This design was run with a modified .lib file in place of the original IHP SG13G2 PDK's. Gate delays, capacitances and power were changed (see the excerpt below), so these are not the results of the original IHP SG13G2. The PDK's .lef, .gds and wire RC files are unchanged.

File: src/rtl/real_gen_fifo_bank.sv
// Bank of independent per-channel FIFOs. Geometry comes from real parameters
// truncated with $rtoi; a real threshold picks registered-output or show-ahead reads.
module real_gen_fifo_bank #(
  parameter int  WIDTH       = 8,
  parameter real DEPTH_REAL  = 4.0,
  parameter real CHAN_REAL   = 2.5,
  parameter real MODE_THRESH = 3.5,
  localparam int DEPTH    = $rtoi(DEPTH_REAL),
  localparam int CHANNELS = $rtoi(CHAN_REAL),
  localparam int CW       = $clog2(DEPTH + 1)
) (
  input  logic                      clk,
  input  logic                      rst,
  input  logic [CHANNELS-1:0]       wr_en,
  input  logic [CHANNELS*WIDTH-1:0] wr_data,
  input  logic [CHANNELS-1:0]       rd_en,
  output logic [CHANNELS*WIDTH-1:0] rd_data,
  output logic [CHANNELS-1:0]       rd_valid,
  output logic [CHANNELS-1:0]       full,
  output logic [CHANNELS-1:0]       empty,
  output logic [CHANNELS*CW-1:0]    count,
  output logic [CHANNELS-1:0]       overflow,
  output logic [CHANNELS-1:0]       underflow
);

  // DEPTH >= 2, so a plain clog2 pointer is never zero-width.
  localparam int PW = $clog2(DEPTH);

  for (genvar c = 0; c < CHANNELS; c++) begin : g_chan
    logic [WIDTH-1:0] mem [0:DEPTH-1];
    logic [PW-1:0]    wr_ptr, rd_ptr;
    logic [CW-1:0]    cnt, cnt_nxt;
    logic             full_q, empty_q, ovf_q, unf_q;
    logic             push, pop;
    logic [WIDTH-1:0] din, dout;
    logic             dvalid;

    assign din  = wr_data[c*WIDTH +: WIDTH];
    // A full FIFO still accepts a push when the same cycle frees a slot.
    assign pop  = rd_en[c] & ~empty_q;
    assign push = wr_en[c] & (~full_q | pop);

    // Next occupancy; simultaneous push and pop cancel out.
    always_comb begin
      cnt_nxt = cnt;
      if (push && !pop)      cnt_nxt = cnt + CW'(1);
      else if (pop && !push) cnt_nxt = cnt - CW'(1);
    end

    // Pointers, registered flags and sticky error bits.
    always_ff @(posedge clk) begin
      if (rst) begin
        wr_ptr  <= '0;
        rd_ptr  <= '0;
        cnt     <= '0;
        full_q  <= 1'b0;
        empty_q <= 1'b1;
        ovf_q   <= 1'b0;
        unf_q   <= 1'b0;
      end else begin
        // Explicit wrap because DEPTH need not be a power of two.
        if (push) wr_ptr <= (wr_ptr == PW'(DEPTH-1)) ? '0 : wr_ptr + PW'(1);
        if (pop)  rd_ptr <= (rd_ptr == PW'(DEPTH-1)) ? '0 : rd_ptr + PW'(1);
        cnt     <= cnt_nxt;
        full_q  <= (cnt_nxt == CW'(DEPTH));
        empty_q <= (cnt_nxt == '0);
        if (wr_en[c] && !push)   ovf_q <= 1'b1;
        if (rd_en[c] && empty_q) unf_q <= 1'b1;
      end
    end

    // Storage write; contents are never cleared, the pointers make them stale.
    always_ff @(posedge clk) begin
      if (!rst && push) mem[wr_ptr] <= din;
    end

    if (MODE_THRESH > 3.0) begin : reg_out_mode
      logic [WIDTH-1:0] q;
      logic             v;
      // Popped word appears one cycle after rd_en; data holds between pops.
      always_ff @(posedge clk) begin
        if (rst) begin
          q <= '0;
          v <= 1'b0;
        end else begin
          v <= pop;
          if (pop) q <= mem[rd_ptr];
        end
      end
      assign dout   = q;
      assign dvalid = v;
    end else begin : show_ahead_mode
      // Head word is always visible; rd_en just acknowledges it.
      assign dout   = empty_q ? '0 : mem[rd_ptr];
      assign dvalid = ~empty_q;
    end

    assign rd_data[c*WIDTH +: WIDTH] = dout;
    assign rd_valid[c]               = dvalid;
    assign full[c]                   = full_q;
    assign empty[c]                  = empty_q;
    assign count[c*CW +: CW]         = cnt;
    assign overflow[c]               = ovf_q;
    assign underflow[c]              = unf_q;
  end

endmodule
File: config.mk
export PLATFORM = ihp-sg13g2
export DESIGN_NAME = real_gen_fifo_bank
export DESIGN_NICKNAME = d
export VERILOG_FILES = /design/src/rtl/real_gen_fifo_bank.sv
export SDC_FILE = /design/constraint.sdc
export NUM_CORES = 1
export LEC_CHECK = 0
export ABC_AREA = 1
export ABC_CLOCK_PERIOD_IN_PS = 1000
export BUFFER_PORTS_ARGS = -buffer_cell sg13g2_buf_2
export CELL_PAD_IN_SITES_DETAIL_PLACEMENT = 0
export CELL_PAD_IN_SITES_GLOBAL_PLACEMENT = 1
export CORE_UTILIZATION = 45
export CTS_CLUSTER_DIAMETER = 30
export DETAILED_ROUTE_END_ITERATION = 12
export GPL_TIMING_DRIVEN = 0
export LIB_FILES = /design/modified/sg13g2_stdcell_typ_1p20V_25C.lib
export PLACE_DENSITY_LB_ADDON = 0.1
export SYNTH_ARGS = -nofsm -noshare
export SYNTH_HDL_FRONTEND = slang
export SYNTH_SLANG_ARGS = --single-unit
File: constraint.sdc
create_clock -name clk -period 1 [get_ports clk]
set_input_delay 0.05 -clock clk [delete_from_list [all_inputs] [get_ports clk]]
set_output_delay 0.05 -clock clk [all_outputs]
set_load 0.01 [all_outputs]
File: ihp-sg13g2_excerpts/config.mk
# From ihp-sg13g2/config.mk (excerpt)
# The design's config.mk overrides what is set with ?=.
export DONT_USE_CELLS += \
sg13g2_lgcp_1 \
sg13g2_sighold \
sg13g2_slgcp_1 \
sg13g2_dfrbp_2
export CORE_MARGIN ?= 17.5
export PLACE_DENSITY ?= 0.65
export MIN_ROUTING_LAYER    ?= Metal2
export MAX_ROUTING_LAYER    ?= Metal5
File: ihp-sg13g2_excerpts/tech.lef
# From ihp-sg13g2/lef/sg13g2_tech.lef (excerpt)
LAYER Metal2
  TYPE ROUTING ;
  DIRECTION VERTICAL ;
  PITCH 0.48 ;
  WIDTH 0.20 ;
END Metal2
LAYER Metal3
  TYPE ROUTING ;
  DIRECTION HORIZONTAL ;
  PITCH 0.42 ;
  WIDTH 0.20 ;
END Metal3
LAYER Metal4
  TYPE ROUTING ;
  DIRECTION VERTICAL ;
  PITCH 0.48 ;
  WIDTH 0.20 ;
END Metal4
LAYER Metal5
  TYPE ROUTING ;
  DIRECTION HORIZONTAL ;
  PITCH 0.42 ;
  WIDTH 0.20 ;
END Metal5
# From ihp-sg13g2/lef/sg13g2_stdcell.lef (excerpt)
SITE CoreSite
  CLASS CORE ;
  SIZE 0.48 BY 3.78 ;
END CoreSite
File: ihp-sg13g2_excerpts/setRC.tcl
# From ihp-sg13g2/setRC.tcl (excerpt)
# Resistance in kohm and capacitance in pF, per um of wire. Final timing uses extracted values instead.
set_layer_rc -layer Metal2 -resistance 2.53519E-03 -capacitance 1.69121E-04
set_layer_rc -layer Metal3 -resistance 1.54329E-03 -capacitance 1.82832E-04
set_layer_rc -layer Metal4 -resistance 6.31424E-04 -capacitance 1.66454E-04
set_layer_rc -layer Metal5 -resistance 6.84051E-04 -capacitance 8.57431E-05
set_wire_rc -signal -resistance 2.07259E-03 -capacitance 1.73072E-04
set_wire_rc -clock -resistance 2.48603E-03 -capacitance 1.44812E-04
File: ihp-sg13g2_excerpts/modified/cells.lib
/* modified .lib (not the original values) */
/* An excerpt, not the whole library; the values are the modified ones that the flow read. It holds,
   for a selection of cell families, the type with the most instances after synthesis of run 1. Some
   cells of the worst setup path after layout of run 1 are included. Delay tables are given for some
   arcs of that path, cut to the rows and columns near its slews and loads. The other tables are
   samples, cut to their first index points. Everything else is left out. */
/* /design/modified/sg13g2_stdcell_typ_1p20V_25C.lib (modified) */
library (sg13g2_stdcell_typ_1p20V_25C) {
  delay_model : table_lookup;
  capacitive_load_unit (1,pf);
  leakage_power_unit : "1pW";
  time_unit : "1ns";
  voltage_unit : "1V";
  nom_voltage : 1.2;
  power_lut_template (POWER_7x7ds1) {
    variable_1 : input_transition_time;
    variable_2 : total_output_net_capacitance;
  }
  lu_table_template (TIMING_DELAY_7x7ds1) {
    variable_1 : input_net_transition;
    variable_2 : total_output_net_capacitance;
  }
  power_lut_template (passive_POWER_7x1ds1) {
    variable_1 : input_transition_time;
  }
  cell (sg13g2_a21oi_1) {
    area : 9.072;
    cell_leakage_power : 68.6862;
    pin (Y) {
      direction : "output";
      function : "!((A1*A2)+B1)";
      timing () {
        related_pin : "A1";
        timing_sense : negative_unate;
        timing_type : combinational;
        cell_rise (TIMING_DELAY_7x7ds1) {
          index_1 ("0.0186, 0.0966");
          index_2 ("0.001, 0.0234, 0.039");
          values ( \
            "0.0384664, 0.146536, 0.220364", \
            "0.0595712, 0.173153, 0.247328" \
          );
        }
      }
      internal_power () {
        related_pin : "B1";
        rise_power (POWER_7x7ds1) {
          index_1 ("0.0186, 0.0966");
          index_2 ("0.001, 0.0234");
          values ( \
            "0.00205045, 0.00245955", \
            "0.0019961, 0.00223201" \
          );
        }
      }
    }
    pin (A1) {
      direction : "input";
      capacitance : 0.00295364;
      rise_capacitance : 0.0029262;
      fall_capacitance : 0.00298108;
    }
    pin (A2) {
      direction : "input";
      capacitance : 0.0029885;
      rise_capacitance : 0.0030339;
      fall_capacitance : 0.0029431;
    }
    pin (B1) {
      direction : "input";
      capacitance : 0.00282072;
      rise_capacitance : 0.00288982;
      fall_capacitance : 0.00275163;
    }
  }
  cell (sg13g2_and3_1) {
    area : 12.7008;
    cell_leakage_power : 67.4645;
    pin (X) {
      direction : "output";
      function : "(A*B*C)";
      timing () {
        related_pin : "A";
        timing_sense : positive_unate;
        timing_type : combinational;
        cell_rise (TIMING_DELAY_7x7ds1) {
          index_1 ("0.0186, 0.0966, 0.174");
          index_2 ("0.001, 0.0234");
          values ( \
            "0.10788, 0.19861", \
            "0.14604, 0.237382", \
            "0.173819, 0.267002" \
          );
        }
      }
    }
    pin (A) {
      direction : "input";
      capacitance : 0.00251036;
      rise_capacitance : 0.00250331;
      fall_capacitance : 0.0025174;
    }
    pin (B) {
      direction : "input";
      capacitance : 0.00248927;
      rise_capacitance : 0.00253096;
      fall_capacitance : 0.00244757;
    }
    pin (C) {
      direction : "input";
      capacitance : 0.00249726;
      rise_capacitance : 0.00255084;
      fall_capacitance : 0.00244367;
    }
  }
  cell (sg13g2_buf_1) {
    area : 7.2576;
    cell_leakage_power : 52.9522;
    pin (X) {
      direction : "output";
      function : "A";
      timing () {
        related_pin : "A";
        timing_sense : positive_unate;
        timing_type : combinational;
        cell_fall (TIMING_DELAY_7x7ds1) {
          index_1 ("0.0186, 0.0966, 0.174");
          index_2 ("0.001, 0.0234, 0.039");
          values ( \
            "0.0653459, 0.133785, 0.17704", \
            "0.105997, 0.176249, 0.219585", \
            "0.130722, 0.202695, 0.246167" \
          );
        }
      }
    }
    pin (A) {
      direction : "input";
      capacitance : 0.00289714;
      rise_capacitance : 0.00293469;
      fall_capacitance : 0.00285958;
    }
  }
  cell (sg13g2_dfrbpq_1) {
    area : 48.9888;
    cell_leakage_power : 224.627;
    pin (Q) {
      direction : "output";
      function : "IQ";
    }
    pin (CLK) {
      direction : "input";
      capacitance : 0.00249271;
      rise_capacitance : 0.00267242;
      fall_capacitance : 0.00228306;
      internal_power () {
        rise_power (passive_POWER_7x1ds1) {
          index_1 ("0.0186, 0.0966, 0.174");
          values ( \
            "0.0129248, 0.0124728, 0.0125037" \
          );
        }
      }
    }
    pin (D) {
      direction : "input";
      capacitance : 0.00127766;
      rise_capacitance : 0.00126858;
      fall_capacitance : 0.00128675;
    }
    pin (RESET_B) {
      direction : "input";
      capacitance : 0.00457799;
      rise_capacitance : 0.00458693;
      fall_capacitance : 0.00457054;
    }
    ff (IQ,IQN) {
      clear : "RESET_B'";
      clocked_on : "CLK";
      next_state : "D";
    }
  }
  cell (sg13g2_dfrbpq_2) {
    area : 50.8032;
    pin (Q) {
      direction : "output";
      function : "IQ";
      timing () {
        related_pin : "CLK";
        timing_sense : non_unate;
        timing_type : rising_edge;
        cell_fall (TIMING_DELAY_7x7ds1) {
          index_1 ("0.0186, 0.0966");
          index_2 ("0.001, 0.0468");
          values ( \
            "0.140109, 0.192502", \
            "0.171673, 0.224006" \
          );
        }
      }
    }
    pin (CLK) {
      direction : "input";
      capacitance : 0.00250115;
      rise_capacitance : 0.00268116;
      fall_capacitance : 0.00229114;
    }
    pin (D) {
      direction : "input";
      capacitance : 0.00128095;
      rise_capacitance : 0.001272;
      fall_capacitance : 0.00128992;
    }
    pin (RESET_B) {
      direction : "input";
      capacitance : 0.00461765;
      rise_capacitance : 0.00462697;
      fall_capacitance : 0.00460988;
    }
    ff (IQ,IQN) {
      clear : "RESET_B'";
      clocked_on : "CLK";
      next_state : "D";
    }
  }
  cell (sg13g2_inv_1) {
    area : 5.4432;
    cell_leakage_power : 27.7214;
    pin (Y) {
      direction : "output";
      function : "!(A)";
      timing () {
        related_pin : "A";
        timing_sense : negative_unate;
        timing_type : combinational;
        cell_rise (TIMING_DELAY_7x7ds1) {
          index_1 ("0.0186, 0.0966");
          index_2 ("0.001, 0.0234");
          values ( \
            "0.0143953, 0.0594278", \
            "0.0278834, 0.0891653" \
          );
        }
      }
    }
    pin (A) {
      direction : "input";
      capacitance : 0.0025807;
      rise_capacitance : 0.00262728;
      fall_capacitance : 0.00253414;
    }
  }
  cell (sg13g2_mux2_1) {
    area : 18.144;
    cell_leakage_power : 96.0722;
    pin (X) {
      direction : "output";
      function : "(!S*A0)+(S*A1)";
      timing () {
        related_pin : "A0";
        timing_sense : positive_unate;
        timing_type : combinational;
        cell_rise (TIMING_DELAY_7x7ds1) {
          index_1 ("0.0186, 0.0966");
          index_2 ("0.001, 0.0234");
          values ( \
            "0.0847611, 0.160528", \
            "0.122863, 0.198986" \
          );
        }
      }
    }
    pin (A0) {
      direction : "input";
      capacitance : 0.00286397;
      rise_capacitance : 0.0029077;
      fall_capacitance : 0.00282022;
    }
    pin (A1) {
      direction : "input";
      capacitance : 0.00297115;
      rise_capacitance : 0.00301471;
      fall_capacitance : 0.00292759;
    }
    pin (S) {
      direction : "input";
      capacitance : 0.00520182;
      rise_capacitance : 0.00524949;
      fall_capacitance : 0.00515415;
    }
  }
  cell (sg13g2_nand2_1) {
    area : 7.2576;
    cell_leakage_power : 44.6851;
    pin (Y) {
      direction : "output";
      function : "!(A*B)";
    }
    pin (A) {
      direction : "input";
      capacitance : 0.00274163;
      rise_capacitance : 0.00278126;
      fall_capacitance : 0.00270201;
    }
    pin (B) {
      direction : "input";
      capacitance : 0.00282921;
      rise_capacitance : 0.00294123;
      fall_capacitance : 0.00271719;
    }
  }
  cell (sg13g2_nand2b_1) {
    area : 9.072;
    pin (Y) {
      direction : "output";
      function : "!(!A_N*B)";
      timing () {
        related_pin : "A_N";
        timing_sense : positive_unate;
        timing_type : combinational;
        cell_fall (TIMING_DELAY_7x7ds1) {
          index_1 ("0.0186, 0.0966");
          index_2 ("0.001, 0.0234, 0.039");
          values ( \
            "0.0682888, 0.172968, 0.242814", \
            "0.103395, 0.208721, 0.278735" \
          );
        }
      }
    }
    pin (A_N) {
      direction : "input";
      capacitance : 0.00213007;
      rise_capacitance : 0.00215849;
      fall_capacitance : 0.00210165;
    }
    pin (B) {
      direction : "input";
      capacitance : 0.0028741;
      rise_capacitance : 0.00298652;
      fall_capacitance : 0.00276169;
    }
  }
  cell (sg13g2_nor2_1) {
    area : 7.2576;
    cell_leakage_power : 54.7295;
    pin (Y) {
      direction : "output";
      function : "!(A+B)";
    }
    pin (A) {
      direction : "input";
      capacitance : 0.00383126;
      rise_capacitance : 0.00379535;
      fall_capacitance : 0.00386717;
    }
    pin (B) {
      direction : "input";
      capacitance : 0.00367802;
      rise_capacitance : 0.00377089;
      fall_capacitance : 0.00358513;
    }
  }
  cell (sg13g2_nor2_2) {
    area : 10.8864;
    pin (Y) {
      direction : "output";
      function : "!(A+B)";
      timing () {
        related_pin : "B";
        timing_sense : negative_unate;
        timing_type : combinational;
        cell_rise (TIMING_DELAY_7x7ds1) {
          index_1 ("0.0186, 0.0966, 0.174");
          index_2 ("0.001, 0.0234");
          values ( \
            "0.0276442, 0.0883923", \
            "0.0459106, 0.118585", \
            "0.0553099, 0.143836" \
          );
        }
      }
    }
    pin (A) {
      direction : "input";
      capacitance : 0.00731218;
      rise_capacitance : 0.00725458;
      fall_capacitance : 0.00736979;
    }
    pin (B) {
      direction : "input";
      capacitance : 0.00706144;
      rise_capacitance : 0.00724641;
      fall_capacitance : 0.00687646;
    }
  }
  cell (sg13g2_o21ai_1) {
    area : 9.072;
    cell_leakage_power : 102.578;
    pin (Y) {
      direction : "output";
      function : "!((A1+A2)*B1)";
      timing () {
        related_pin : "A2";
        timing_sense : negative_unate;
        timing_type : combinational;
        cell_rise (TIMING_DELAY_7x7ds1) {
          index_1 ("0.0186, 0.0966");
          index_2 ("0.001, 0.0234");
          values ( \
            "0.0380145, 0.140637", \
            "0.0571333, 0.163795" \
          );
        }
      }
      internal_power () {
        related_pin : "B1";
        rise_power (POWER_7x7ds1) {
          index_1 ("0.0186, 0.0966, 0.174");
          index_2 ("0.001, 0.0234");
          values ( \
            "0.00131187, 0.00170969", \
            "0.00119306, 0.00152686", \
            "0.00130792, 0.0014148" \
          );
        }
      }
    }
    pin (A1) {
      direction : "input";
      capacitance : 0.00441673;
      rise_capacitance : 0.00453808;
      fall_capacitance : 0.00429539;
    }
    pin (A2) {
      direction : "input";
      capacitance : 0.00437619;
      rise_capacitance : 0.00462108;
      fall_capacitance : 0.00413129;
    }
    pin (B1) {
      direction : "input";
      capacitance : 0.00420462;
      rise_capacitance : 0.0043225;
      fall_capacitance : 0.00408673;
    }
  }
  cell (sg13g2_or3_1) {
    area : 12.7008;
    cell_leakage_power : 46.3307;
    pin (X) {
      direction : "output";
      function : "(A+B+C)";
      timing () {
        related_pin : "A";
        timing_sense : positive_unate;
        timing_type : combinational;
        cell_rise (TIMING_DELAY_7x7ds1) {
          index_1 ("0.0186, 0.0966");
          index_2 ("0.001, 0.0234, 0.039");
          values ( \
            "0.0438984, 0.089894, 0.119617", \
            "0.0717006, 0.117964, 0.14766" \
          );
        }
      }
    }
    pin (A) {
      direction : "input";
      capacitance : 0.00290554;
      rise_capacitance : 0.00291739;
      fall_capacitance : 0.0028937;
    }
    pin (B) {
      direction : "input";
      capacitance : 0.00283095;
      rise_capacitance : 0.00287211;
      fall_capacitance : 0.00278979;
    }
    pin (C) {
      direction : "input";
      capacitance : 0.00269145;
      rise_capacitance : 0.00279932;
      fall_capacitance : 0.00258359;
    }
  }
  cell (sg13g2_tiehi) {
    area : 7.2576;
    cell_leakage_power : 40.0656;
    pin (L_HI) {
      direction : "output";
      function : "1";
    }
  }
  cell (sg13g2_xnor2_1) {
    area : 14.5152;
    cell_leakage_power : 89.5928;
    pin (Y) {
      direction : "output";
      function : "!(A^B)";
      timing () {
        related_pin : "A";
        timing_sense : non_unate;
        timing_type : combinational;
        cell_rise (TIMING_DELAY_7x7ds1) {
          index_1 ("0.0186, 0.0966");
          index_2 ("0.001, 0.0234");
          values ( \
            "0.0435169, 0.149132", \
            "0.0655502, 0.174866" \
          );
        }
      }
    }
    pin (A) {
      direction : "input";
      capacitance : 0.00663371;
      rise_capacitance : 0.00667288;
      fall_capacitance : 0.00659455;
    }
    pin (B) {
      direction : "input";
      capacitance : 0.00600421;
      rise_capacitance : 0.00602934;
      fall_capacitance : 0.00597907;
    }
  }
}
Results with the modified .lib:
# Cells and area after synthesis of run 1, for the excerpt's cell types
[synth_cells_by_type] cell_type="o21ai_1" count=112 area_um2=1016.1
[synth_cells_by_type] cell_type="dfrbpq_1" count=104 area_um2=5094.8
[synth_cells_by_type] cell_type="nand2_1" count=72 area_um2=522.5
[synth_cells_by_type] cell_type="a21oi_1" count=62 area_um2=562.5
[synth_cells_by_type] cell_type="inv_1" count=57 area_um2=310.3
[synth_cells_by_type] cell_type="buf_1" count=21 area_um2=152.4
[synth_cells_by_type] cell_type="nor2_1" count=19 area_um2=137.9
[synth_cells_by_type] cell_type="mux2_1" count=16 area_um2=290.3
[synth_cells_by_type] cell_type="nor2_2" count=4 area_um2=43.5
[synth_cells_by_type] cell_type="nand2b_1" count=4 area_um2=36.3
[synth_cells_by_type] cell_type="xnor2_1" count=3 area_um2=43.5
[synth_cells_by_type] cell_type="and3_1" count=2 area_um2=25.4
[synth_cells_by_type] cell_type="or3_1" count=1 area_um2=12.7
[synth_cells_by_type] cell_type="tiehi" count=1 area_um2=7.3
[synth_cells_by_type] cell_type="other types (7)" count=43 area_um2=502.6
[synth_cells_by_type] cell_type="all cells" count=521 area_um2=8758.1

# Slew, load and delay along the final worst setup path of run 1
# With extracted wires. A load is pins plus wire; the timer also models wire resistance, so a delay can differ from the table's value at that load.
[layout_launch] kind="register to register" launch_clk_at_ns=0.4271
[layout_arcs] cell_type="dfrbpq_2" pins="CLK -> Q" edge_in_out="rise -> fall" wire_delay_in_ns=0.0000 in_slew_ns=0.0413 fanout=2 output_load_pF=0.0110 cell_delay_ns=0.1608 t_out_ns=0.5879
[layout_arcs] cell_type="nor2_2" pins="B -> Y" edge_in_out="fall -> rise" wire_delay_in_ns=0.0000 in_slew_ns=0.0256 fanout=2 output_load_pF=0.0128 cell_delay_ns=0.0619 t_out_ns=0.6498
[layout_arcs] cell_type="o21ai_1" pins="A2 -> Y" edge_in_out="rise -> fall" wire_delay_in_ns=0.0001 in_slew_ns=0.0614 fanout=2 output_load_pF=0.0186 cell_delay_ns=0.0850 t_out_ns=0.7350
[layout_arcs] cell_type="inv_1" pins="A -> Y" edge_in_out="fall -> rise" wire_delay_in_ns=0.0004 in_slew_ns=0.0798 fanout=2 output_load_pF=0.0080 cell_delay_ns=0.0431 t_out_ns=0.7785
[layout_arcs] cell_type="nand3_1" pins="A -> Y" edge_in_out="rise -> fall" wire_delay_in_ns=0.0001 in_slew_ns=0.0351 fanout=2 output_load_pF=0.0064 cell_delay_ns=0.0905 t_out_ns=0.8690
[layout_arcs] cell_type="nand2b_1" pins="A_N -> Y" edge_in_out="fall -> fall" wire_delay_in_ns=0.0000 in_slew_ns=0.0835 fanout=1 output_load_pF=0.0124 cell_delay_ns=0.1510 t_out_ns=1.0202
[layout_arcs] cell_type="buf_8" pins="A -> X" edge_in_out="fall -> fall" wire_delay_in_ns=0.0002 in_slew_ns=0.0910 fanout=2 output_load_pF=0.0512 cell_delay_ns=0.1429 t_out_ns=1.1632
[layout_arcs] cell_type="buf_16" pins="A -> X" edge_in_out="fall -> fall" wire_delay_in_ns=0.0009 in_slew_ns=0.0439 fanout=3 output_load_pF=0.0402 cell_delay_ns=0.1018 t_out_ns=1.2658
[layout_arcs] cell_type="buf_1" pins="A -> X" edge_in_out="fall -> fall" wire_delay_in_ns=0.0004 in_slew_ns=0.0297 fanout=1 output_load_pF=0.0087 cell_delay_ns=0.0946 t_out_ns=1.3609
[layout_arcs] cell_type="o21ai_1" pins="A2 -> Y" edge_in_out="fall -> rise" wire_delay_in_ns=0.0002 in_slew_ns=0.0446 fanout=1 output_load_pF=0.0053 cell_delay_ns=0.0644 t_out_ns=1.4255
[layout_path_end] arrival_time_ns=1.4255 t_required_ns=1.3220 path_slack_ns=-0.1035

Results with the modified .lib:
==> reports/qor.txt, run 1 <==
Buffer levels on the longest clock path - 2
Cell area after layout - 0.0126 sq mm
Reg power frac - 63.6%
Final setup slack of the worst path - -0.104 ns
Max-capacitance violation count - 0
Achievable Freq - 906 MHz
Via count normalized by instance count - 5.26
Crit share post-route - 110%
Finished Layout Cells - 783
Sort of element at the start of the critical path - register
Area Growth Syn to Fin - 43.6%
Run status - complete, but fails checks
Cts bufs inserted - 17
Required time worst endpoint - 1.32 ns
Global Route Usage Sum - 8.36%
IO Pins - 54
Number of H-tree levels - 4
Portion of the post-synthesis area used by sequential elements - 58.2%
Global-route wire length before repair - 29000 um
Min Tclk post-route - 1.10 ns
HPWL after detailed placement - 12600 um
Full die area - 0.0305 sq mm
PortBufs - 52
Number of search-and-repair iterations in the first detailed-routing pass - 4
Inserted Diodes - 0
Routed wire length - 18400 um
Type of the setup path with the least slack - register to register
Clock transition at the registers of the reported paths - 0.04 ns
Remaining routing DRC violations - 0
Part of the total power dissipated in combinational logic - 17.1%
Cell-internal power - 0.0111 W
Cell type with the highest occurrence count on the critical path - sg13g2_o21ai_1
Register bit count reported by yosys - 104
Number of global-route vias before repair - 4421
TritonCTS clock tree - built
Total number of tap cells - 0
Gpl congestion - 0.469
Count of mapped cells out of synthesis - 521
Post-route antenna net violation count - 0
Area of the core - 0.0189 sq mm
Slowest stage cell on the critical path - sg13g2_dfrbpq_2
Max-fanout violation count - 1
Initial cell density of the core - 46.2%
Share of final-layout standard cells stronger than drive strength 1 - 21.6%
Net total in the final layout - 799
Clock power frac - 19.4%
Initial detailed-routing violation count - 212
Total number of placement rows - 36
Placed cells - 699
Worst IR drop on VDD - 13.5 mV
Root Buffer Master - sg13g2_buf_8
Category of the worst setup path capture point - register
Cell area after placement - 0.0101 sq mm
Proportion of total power due to net switching - 22.6%
Post-synth cell types - 21
Highest net fanout along the worst path - 3
Total grt overflow - 0
Kind of path behind the tightest hold check - input pin to register
Vias post-DR - 4120
Slew headroom - 86.5%
Violated checks - max-fanout violations, negative setup slack
Slew at the pin closest to its max-slew limit - 0.339 ns
Count of warnings emitted by yosys - 1
Final slew viol count - 0
Die span in y - 175 um
Pin count of the biggest net entering global routing - 17
Final setup viols - 55
Final design utilization - 66.4%
Synth top area share - 58.2%
Net switching power figure - 0.00325 W
Die width - 175 um
Cell accounting for the most synthesized area - sg13g2_dfrbpq_1
Antenna violations before repair - 0
Per-cell routed wire length - 23.6 um
Worst path arrival time - 1.43 ns
Netlist Area Pre-Place - 0.00876 sq mm
Power per standard cell area - 1140 mW/mm^2
Skew-Pair Late Insertion Delay - 0.43 ns
Final-report hold violation count - 0
Leakage component of the power - 313 nW
Top cells by area, synth - sg13g2_dfrbpq_1, sg13g2_o21ai_1, sg13g2_a21oi_1
Post-Synthesis Mean Instance Area - 16.8 sq um
Cell breakdown of the critical path - nor2_2 -> o21ai_1 -> inv_1 -> nand3_1 -> nand2b_1 -> buf_8 -> buf_16 -> buf_1 -> o21ai_1
CTS sink cnt - 104
Worst stage delay on the critical path - 0.16 ns
Final Skew - 0.00302 ns
RSZ-0062 raised after global routing - true
sequential cells by signal, indices dropped and copies added (netlist names):
| name | count |
|---|---|
| g_chan.ovf_q | 2 |
| g_chan.wr_ptr | 4 |
| g_chan.cnt | 6 |
| g_chan.rd_ptr | 4 |
| g_chan.full_q | 2 |
| g_chan.unf_q | 2 |
| g_chan.mem | 64 |
| g_chan.dout | 16 |
| g_chan.empty_q | 2 |
| g_chan.dvalid | 2 |
Yosys cell counts, drive strengths merged:
cell	number
nand2b	4
nor2	23
buf	42
nand2	72
mux2	16
or3	1
tiehi	1
nor3	7
nor2b	5
nand3	9
dfrbpq	104
and3	2
xnor2	3
inv	58
o21ai	112
a21oi	62
area by class of cell:
class,instances,area [sq um]
Timing Repair Buffer,139,2060
Fill cell,914,6370
Buffer,37,544
Clock buffer,17,749
Inverter,58,318
Clock inverter,8,43.5
Multi-Input combinational cell,316,3000
Tie cell,104,755
Sequential cell,104,5100
placed cells by master (no fill, tap or decap), types with 4 or more instances in the layout:
cell,instances
sg13g2_nand2_1,54
sg13g2_nor2b_1,4
sg13g2_a21oi_2,4
sg13g2_mux2_1,16
sg13g2_buf_4,12
sg13g2_nor2_2,6
sg13g2_dlygate4sd3_1,25
sg13g2_tiehi,104
sg13g2_nor3_1,5
sg13g2_nand2_2,18
sg13g2_buf_2,65
sg13g2_nand3_1,9
sg13g2_o21ai_1,112
sg13g2_inv_1,65
sg13g2_dfrbpq_2,4
sg13g2_dfrbpq_1,100
sg13g2_buf_16,29
sg13g2_buf_1,36
sg13g2_a21oi_1,58
sg13g2_nor2_1,17
sg13g2_buf_8,25
routing by layer:
metal | GRT usage [%] | wire [um] | up-vias
Metal5 | 0 | 0 | -
Metal4 | 0.0890 | 339 | 0
Metal3 | 13.2 | 8190 | 74
Metal2 | 21.0 | 9910 | 1826
Metal1 | - | - | 2220
repair_timing:
item | 4_1_cts | 5_1_grt
setup endpoints to repair | 86 | 97
hold endpoints to repair | 82 | 5
pin swaps | 9 | 8
cloned | 0 | 0
hold buffers | 25 | 2
gates resized for setup | 96 | 45
setup buffers | 35 | 5
critical path: cells and delay by family (launching register included):
| kind | cells | cell delay [ns] |
|---|---|---|
| buf+inv | 4 | 0.37 |
| flops | 1 | 0.16 |
| compound gates | 2 | 0.14 |
| simple gates | 3 | 0.30 |
path summary, 6_finish.rpt:
path / from / to / slack (ns) / depth (start not counted)
min reg2reg: g_chan[1].ovf_q / g_chan[1].ovf_q / 0.24 / 2
max reg2reg: g_chan[1].empty_q / g_chan[1].mem[0][1] / -0.10 / 9
max: g_chan[1].empty_q / g_chan[1].mem[0][1] / -0.10 / 9
min: wr_en[0] / g_chan[0].cnt[0] / 0.05 / 6
stage by stage:
stage	power, W	setup TNS [ns]	worst slack (ns)	hold WS (ns)
finish	0.0143	-3.21	-0.104	0.0451
global route	0.0149	-7.51	-0.182	0.0563
CTS	0.0143	-3.18	-0.0930	-0.202
detailed placement	0.0111	-23.15	-0.460	0.232
global placement	0.0110	-3.29	-0.0900	0.229
floorplan	0.0104	0	0.0910	0.152
power groups by stage:
stage	sequential, W	combinational (W)	clock [W]
global route	0.00920	0.00276	0.00296
floorplan	0.00906	0.00133	0
CTS	0.00907	0.00236	0.00283
finish	0.00911	0.00244	0.00278
global placement	0.00911	0.00190	0
detailed placement	0.00914	0.00201	0
cells by family (layout without fill, tap and decap cells):
family                 count (synthesis)  count (layout)  synth area share [%]
AO/OA/AOI/OAI                        174             174                  18.0
XOR/XNOR                               3               3                 0.497
buffers and inverters                100             259                  8.85
flip-flops                           104             104                  58.2
multiplexers                          16              16                  3.31
other                                  1             104                0.0829
AND/OR/NAND/NOR                      123             123                  11.1
Power figures use the tool's default switching activity.
==> run 2, diff against run 1 <==
CAP_MARGIN = 10   (was not set)
CORE_UTILIZATION = 47   (was 45)
CTS_CLUSTER_DIAMETER = not set   (was 30)
Results with the modified .lib:
==> run 2 against run 1 <==
  * Non-clock buffer count is 3 lower
  * Sequential power barely moved
  * Sequential cell count did not move
  * Clock-buffer cell count unchanged
  * The flow finishes with violations (negative hold slack, max-fanout violations, negative setup slack)
==> reports/qor.txt, run 2 (synthesis gave the netlist of run 1 again) <==
Final setup slack of the worst path - -0.0836 ns (+0.0199 ns)
HPWL after detailed placement - 12100 um (-3.6%)
Launching element of the worst setup path - g_chan[1].empty_q
PortBufs - 52 (unchanged)
Inserted Diodes - 0 (unchanged)
Category of the worst setup path capture point - register
RSZ-0062 raised after global routing - true
Achievable Freq - 923 MHz (+1.8%)
Initial cell density of the core - 48.7% (+2.5 points)
Final-report hold violation count - 4 (+4)
Worst IR drop on VDD - 9.28 mV (-31%)
Most frequent cells in the layout - sg13g2_o21ai_1, sg13g2_tiehi, sg13g2_dfrbpq_1
Number of global-route vias before repair - 4213 (-4.7%)
Remaining routing DRC violations - 0 (unchanged)
Die span in y - 172 um (-1.7%)
TritonCTS clock tree - built
Kind of path behind the tightest hold check - input pin to register
FF+latch area - 0.00510 sq mm (about the same)
Total number of tap cells - 0 (unchanged)
Share of final-layout standard cells stronger than drive strength 1 - 22.4% (+0.85 points)
Slew headroom - 88.8% (+2.3 points)
Hold Slack - -0.227 ns (-0.272 ns)
Cell area after layout - 0.0122 sq mm (-2.9%)
Flip-flop count of the largest register after layout - 64 (unchanged)
Clock transition at the registers of the reported paths - 0.05 ns (about the same)
Global Route Usage Sum - 8.16% (-0.20 points)
Power per standard cell area - 1090 mW/mm^2 (-4.4%)
Final slew viol count - 0 (unchanged)
Skew-Pair Late Insertion Delay - 0.48 ns (+0.05 ns)
Initial detailed-routing violation count - 176 (-17%)
Sort of element at the start of the critical path - register
Final Skew - 0.00555 ns (+0.00252 ns)
Worst min-delay path endpoint - g_chan[1].mem[1][5]
IO Pins - 54 (unchanged)
Routed wire length - 17300 um (-6.4%)
Full die area - 0.0294 sq mm (-3.4%)
Post-route antenna net violation count - 0 (unchanged)
Cell area after placement - 0.0101 sq mm (unchanged)
Global-route wire length before repair - 27100 um (-6.6%)
Required time worst endpoint - 1.37 ns (+0.05 ns)
Leakage component of the power - 277 nW (-11%)
Area of the core - 0.0180 sq mm (-5.1%)
R2R Path Start - g_chan[1].empty_q
Pin count of the biggest net entering global routing - 17 (unchanged)
Total number of placement rows - 35 (-2.8%)
Crit share post-route - 108% (-2.0 points)
Cts bufs inserted - 17 (unchanged)
Worst r2r path cells - 9 (unchanged)
Total of hold buffers inserted after clock tree synthesis - 22 (-12%)
Number of H-tree levels - 4 (unchanged)
Type of the setup path with the least slack - register to register
Final setup viols - 50 (-9.1%)
Violated checks - negative hold slack, max-fanout violations, negative setup slack
Most common cell after layout, fill and taps aside - sg13g2_o21ai_1
Buffer levels on the longest clock path - 2 (unchanged)
Vias post-DR - 4079 (-1.0%)
CTS sink cnt - 104 (unchanged)
Number of search-and-repair iterations in the first detailed-routing pass - 4 (unchanged)
Die width - 172 um (-1.7%)
Highest net fanout along the worst path - 8 (+5)
Place WS - -0.435 ns (+0.0259 ns)
Root Buffer Master - sg13g2_buf_4
Max-capacitance violation count - 0 (unchanged)
Via count normalized by instance count - 5.23 (-0.61%)
Antenna violations before repair - 0 (unchanged)
Worst path arrival time - 1.46 ns (+0.03 ns)
Total area of multi-input combinational cells - 0.00301 sq mm (about the same)
Filler Cell Count - 894 (-2.2%)
Slew at the pin closest to its max-slew limit - 0.281 ns (-0.0581 ns)
Hold Startpoint - wr_data[13]
Area Growth Syn to Fin - 39.5%
Gpl congestion - 0.462 (-1.5%)
Total grt overflow - 0 (unchanged)
Min Tclk post-route - 1.08 ns (-0.0199 ns)
Worst Hold Depth - 3 (-3)
Per-cell routed wire length - 22.1 um (-6.1%)
Max-fanout violation count - 1 (unchanged)
Top register by number of flip-flops - g_chan.mem
Net total in the final layout - 796 (-0.38%)
Run status - complete, but fails checks
Flop2flop setup slack - -0.08 ns (+0.02 ns)
Worst reg2reg endpoint - g_chan[1].mem[0][5]
==> run 2: how the worst max path moves through the flow <==
stage | end | slack [ns]
after floorplan | g_chan[1].mem[2][6] | 0.09
after global routing | g_chan[1].mem[0][5] | -0.19
after detailed placement | g_chan[0].mem[1][7] | -0.43
final | g_chan[1].mem[0][5] | -0.08
after global placement | g_chan[1].mem[1][7] | -0.12
after CTS | g_chan[1].mem[0][5] | -0.10
==> run 2: critical path, cell delays in order (launching register included) <==
cell and delay (ns):
sg13g2_dfrbpq_2 0.17, sg13g2_nor2_2 0.06, sg13g2_o21ai_1 0.07, sg13g2_inv_1 0.04, sg13g2_nand3_1 0.10, sg13g2_nand2b_1 0.15, sg13g2_buf_8 0.14, sg13g2_buf_16 0.10
sg13g2_buf_16 0.10, sg13g2_o21ai_1 0.05
==> run 2: cell type report <==
cell class	instances	area share [%]
buffer	37	4.72
clock buffer	17	3.21
clock inverter	8	0.356
inverter	58	2.64
multi-input combinational	316	24.6
sequential	104	41.8
tie	104	6.18
timing repair buffer	136	16.5
==> run 2: report_power, final <==
| part | internal [W] | switching, W |
|---|---|---|
| clock | 0.000758 | 0.00101 |
| combinational | 0.00100 | 0.00144 |
| sequential | 0.00861 | 0.000498 |
| total | 0.0104 | 0.00295 |
==> run 2: metrics by stage <==
stage	total power, W	setup TNS (ns)	util, %	cells
global placement	0.0110	-4.05	55.5	676
floorplan	0.0104	0	-	624
global route	0.0139	-7.22	68.0	780
CTS	0.0132	-2.88	66.2	779
detailed placement	0.0111	-22.61	56.4	699
finish	0.0133	-2.03	68.0	780
==> run 2: per-layer routing <==
layer	up-vias	global-route usage (%)	wire length, um
Metal3	55	12.8	7320
Metal2	1816	20.6	9690
Metal5	-	0	2
Metal4	2	0	245
Metal1	2206	-	-
==> run 2: repair_timing <==
action                                 4_1_cts  5_1_grt
pin swaps                                   13       16
endpoints found under the hold margin       88        4
setup buffers                               36       12
resized for setup                           99       53
setup endpoints to repair                   87       98
==> run 3, diff against run 2 <==
CORE_MARGIN = 25   (was not set)
SKIP_LAST_GASP = 1   (was not set)
Results with the modified .lib:
==> run 3 against run 2 <==
  * The run ends with max-fanout violations, negative setup slack unresolved
  * Design area is 0.61% higher
  * Critical path type unchanged
  * Largest cell class unchanged
  * Non-clock buffer count did not move
  * First-iteration DRC count up 8.0%
  * Critical endpoint is now g_chan[0].mem[0][1]
  * Wire length is 2.3% higher
  * Largest power group unchanged
  * Maximum frequency is 1.6% lower
  * Die area is 18% higher
==> reports/qor.txt, run 3 (synthesis gave the netlist of run 1 again) <==
Run status - complete, but fails checks
Violated checks - max-fanout violations, negative setup slack
Metal4 wire length - 250 um (+2.0%)
Final Skew - 0.00558 ns (+0.0000327 ns)
Final slew viol count - 0 (unchanged)
Skew-Pair Late Insertion Delay - 0.48 ns (about the same)
CTS sink cnt - 104 (unchanged)
Routed wire length - 17600 um (+2.3%)
Filler Cell Count - 857 (-4.1%)
Area Growth Syn to Fin - 40.3%
Antenna violations before repair - 0 (unchanged)
Max-fanout violation count - 1 (unchanged)
Family of cells with the greatest summed delay on the critical path - buffers and inverters
Flop2flop setup slack - -0.10 ns (-0.02 ns)
Pwr Total - 0.0133 W (+0.14%)
Flip-flop count of the largest register after layout - 64 (unchanged)
Top register by number of flip-flops - g_chan.mem
TritonCTS clock tree - built
Slew at the pin closest to its max-slew limit - 0.289 ns (+0.00862 ns)
Cts bufs inserted - 17 (unchanged)
Buffer levels on the longest clock path - 2 (unchanged)
Min Tclk post-route - 1.10 ns (+0.0177 ns)
FF+latch area - 0.00510 sq mm (-0.11%)
Pin count of the biggest net entering global routing - 17 (unchanged)
Gpl congestion - 0.480 (+3.8%)
Kind of path behind the tightest hold check - input pin to register
Initial cell density of the core - 48.7% (unchanged)
Final-report hold violation count - 0 (-4)
Cell area after placement - 0.0101 sq mm (unchanged)
Achievable Freq - 908 MHz (-1.6%)
Total grt overflow - 0 (unchanged)
Root Buffer Master - sg13g2_buf_4
Post-route antenna net violation count - 0 (unchanged)
HPWL after detailed placement - 12200 um (+0.64%)
Initial detailed-routing violation count - 190 (+8.0%)
Cell breakdown of the critical path - nor2_2 -> o21ai_1 -> nor2_2 -> nand3_1 -> buf_8 -> buf_16 -> buf_16 -> o21ai_1
PortBufs - 52 (unchanged)
DR top layer - Metal4
Metal2 Routed Length - 9460 um (-2.4%)
Total number of placement rows - 35 (unchanged)
Cell area after layout - 0.0123 sq mm (+0.61%)
Most frequent cells in the layout - sg13g2_o21ai_1, sg13g2_tiehi, sg13g2_dfrbpq_1
Buffering stage count on the worst path with inverters included - 3 (-1)
Total number of tap cells - 0 (unchanged)
Full die area - 0.0348 sq mm (+18%)
Per-cell routed wire length - 22.6 um (+2.3%)
Final setup slack of the worst path - -0.101 ns (-0.0177 ns)
Sort of element at the start of the critical path - register
Required time worst endpoint - 1.38 ns (about the same)
Clock transition at the registers of the reported paths - 0.05 ns (about the same)
Max-capacitance violation count - 0 (unchanged)
Area of the core - 0.0180 sq mm (unchanged)
Worst IR drop on VDD - 11.3 mV (+21%)
Via count normalized by instance count - 5.18 (-0.91%)
Category of the worst setup path capture point - register
Number of global-route vias before repair - 4204 (-0.21%)
Most common cell after layout, fill and taps aside - sg13g2_o21ai_1
Global-route wire length before repair - 26900 um (-0.77%)
Number of H-tree levels - 4 (unchanged)
Number of search-and-repair iterations in the first detailed-routing pass - 4 (unchanged)
Die span in y - 187 um (+8.7%)
Slowest stage cell on the critical path - sg13g2_dfrbpq_2
Leakage component of the power - 279 nW (+0.55%)
Total area of multi-input combinational cells - 0.00301 sq mm (+0.24%)
Worst path arrival time - 1.48 ns (+0.02 ns)
Worst stage delay on the critical path - 0.17 ns (about the same)
Slew headroom - 88.5% (-0.34 points)
Remaining routing DRC violations - 0 (unchanged)
Inserted Diodes - 0 (unchanged)
Global Route Usage Sum - 6.86% (-1.3 points)
IO Pins - 54 (unchanged)
Die width - 187 um (+8.7%)
Setup TNS - -2.99 ns (-0.965 ns)
Type of the setup path with the least slack - register to register
Crit share post-route - 110% (+1.8 points)
Length of routed Metal3 wiring - 7940 um (+8.5%)
Highest net fanout along the worst path - 8 (unchanged)
Power per standard cell area - 1080 mW/mm^2 (-0.46%)
Share of final-layout standard cells stronger than drive strength 1 - 21.4% (-1.0 points)
RSZ-0062 raised after global routing - true
Net total in the final layout - 796 (unchanged)
Final setup viols - 54 (+8.0%)
Vias post-DR - 4042 (-0.91%)
run 3: cell count changes in the layout (fill, tap and decap cells not counted), moves of 3 or more:
cell | before | now
sg13g2_buf_1 | 36 | 39
sg13g2_buf_16 | 13 | 17
sg13g2_buf_2 | 66 | 63
sg13g2_buf_8 | 45 | 40
sg13g2_dfrbpq_1 | 99 | 102
sg13g2_dfrbpq_2 | 5 | 2
sg13g2_nand2_1 | 46 | 52
sg13g2_nand2_2 | 26 | 20
run 3: worst paths after layout:
path,depth (start not counted),start,to
max,8,g_chan[0].empty_q,g_chan[0].mem[0][1]
min,6,rd_en[0],g_chan[0].wr_ptr[0]
max reg2reg,8,g_chan[0].empty_q,g_chan[0].mem[0][1]
min reg2reg,2,g_chan[1].ovf_q,g_chan[1].ovf_q
run 3: power breakdown:
part | internal, W | total, W | switching [W]
Sequential | 0.00860 | 0.00909 | 0.000491
Combinational | 0.00101 | 0.00246 | 0.00145
Clock | 0.000760 | 0.00178 | 0.00102
Total | 0.0104 | 0.0133 | 0.00297
run 3: worst reg2reg max path, stage delays in order, from the launching register on:
cell and delay (ns):
sg13g2_dfrbpq_2 0.17, sg13g2_nor2_2 0.07, sg13g2_o21ai_1 0.08, sg13g2_nor2_2 0.09
sg13g2_nand3_1 0.16, sg13g2_buf_8 0.17, sg13g2_buf_16 0.10, sg13g2_buf_16 0.10
sg13g2_o21ai_1 0.06
run 3: metal layers:
metal / vias up / GRT usage, %
Metal5: - / 0
Metal4: 0 / 0.156
Metal3: 48 / 11.4
Metal2: 1791 / 16.5
Metal1: 2203 / -
run 3: repair_timing:
item	4_1_cts	5_1_grt
resized for setup	100	49
hold buffers	22	1
pin swaps	9	13
hold endpoints to repair	88	4
setup buffers	32	6
setup endpoints to repair	87	101
run 3: final cells by class:
type / instances / area share [%]
Sequential cell: 104 / 41.5
Clock inverter: 8 / 0.354
Tie cell: 104 / 6.14
Clock buffer: 17 / 3.19
Inverter: 58 / 2.63
Timing Repair Buffer: 135 / 16.4
Buffer: 38 / 5.27
Multi-Input combinational cell: 316 / 24.5
run 3: stage by stage:
step	hold WS (ns)	util (%)	cells	setup WS [ns]
2_1_floorplan	0.152	-	624	0.0910
6_report	0.0421	68.4	780	-0.101
4_1_cts	-0.233	66.4	777	-0.115
3_5_place_dp	0.231	56.4	699	-0.428
3_3_place_gp	0.228	55.5	676	-0.117
5_1_grt	0.0314	68.4	780	-0.178
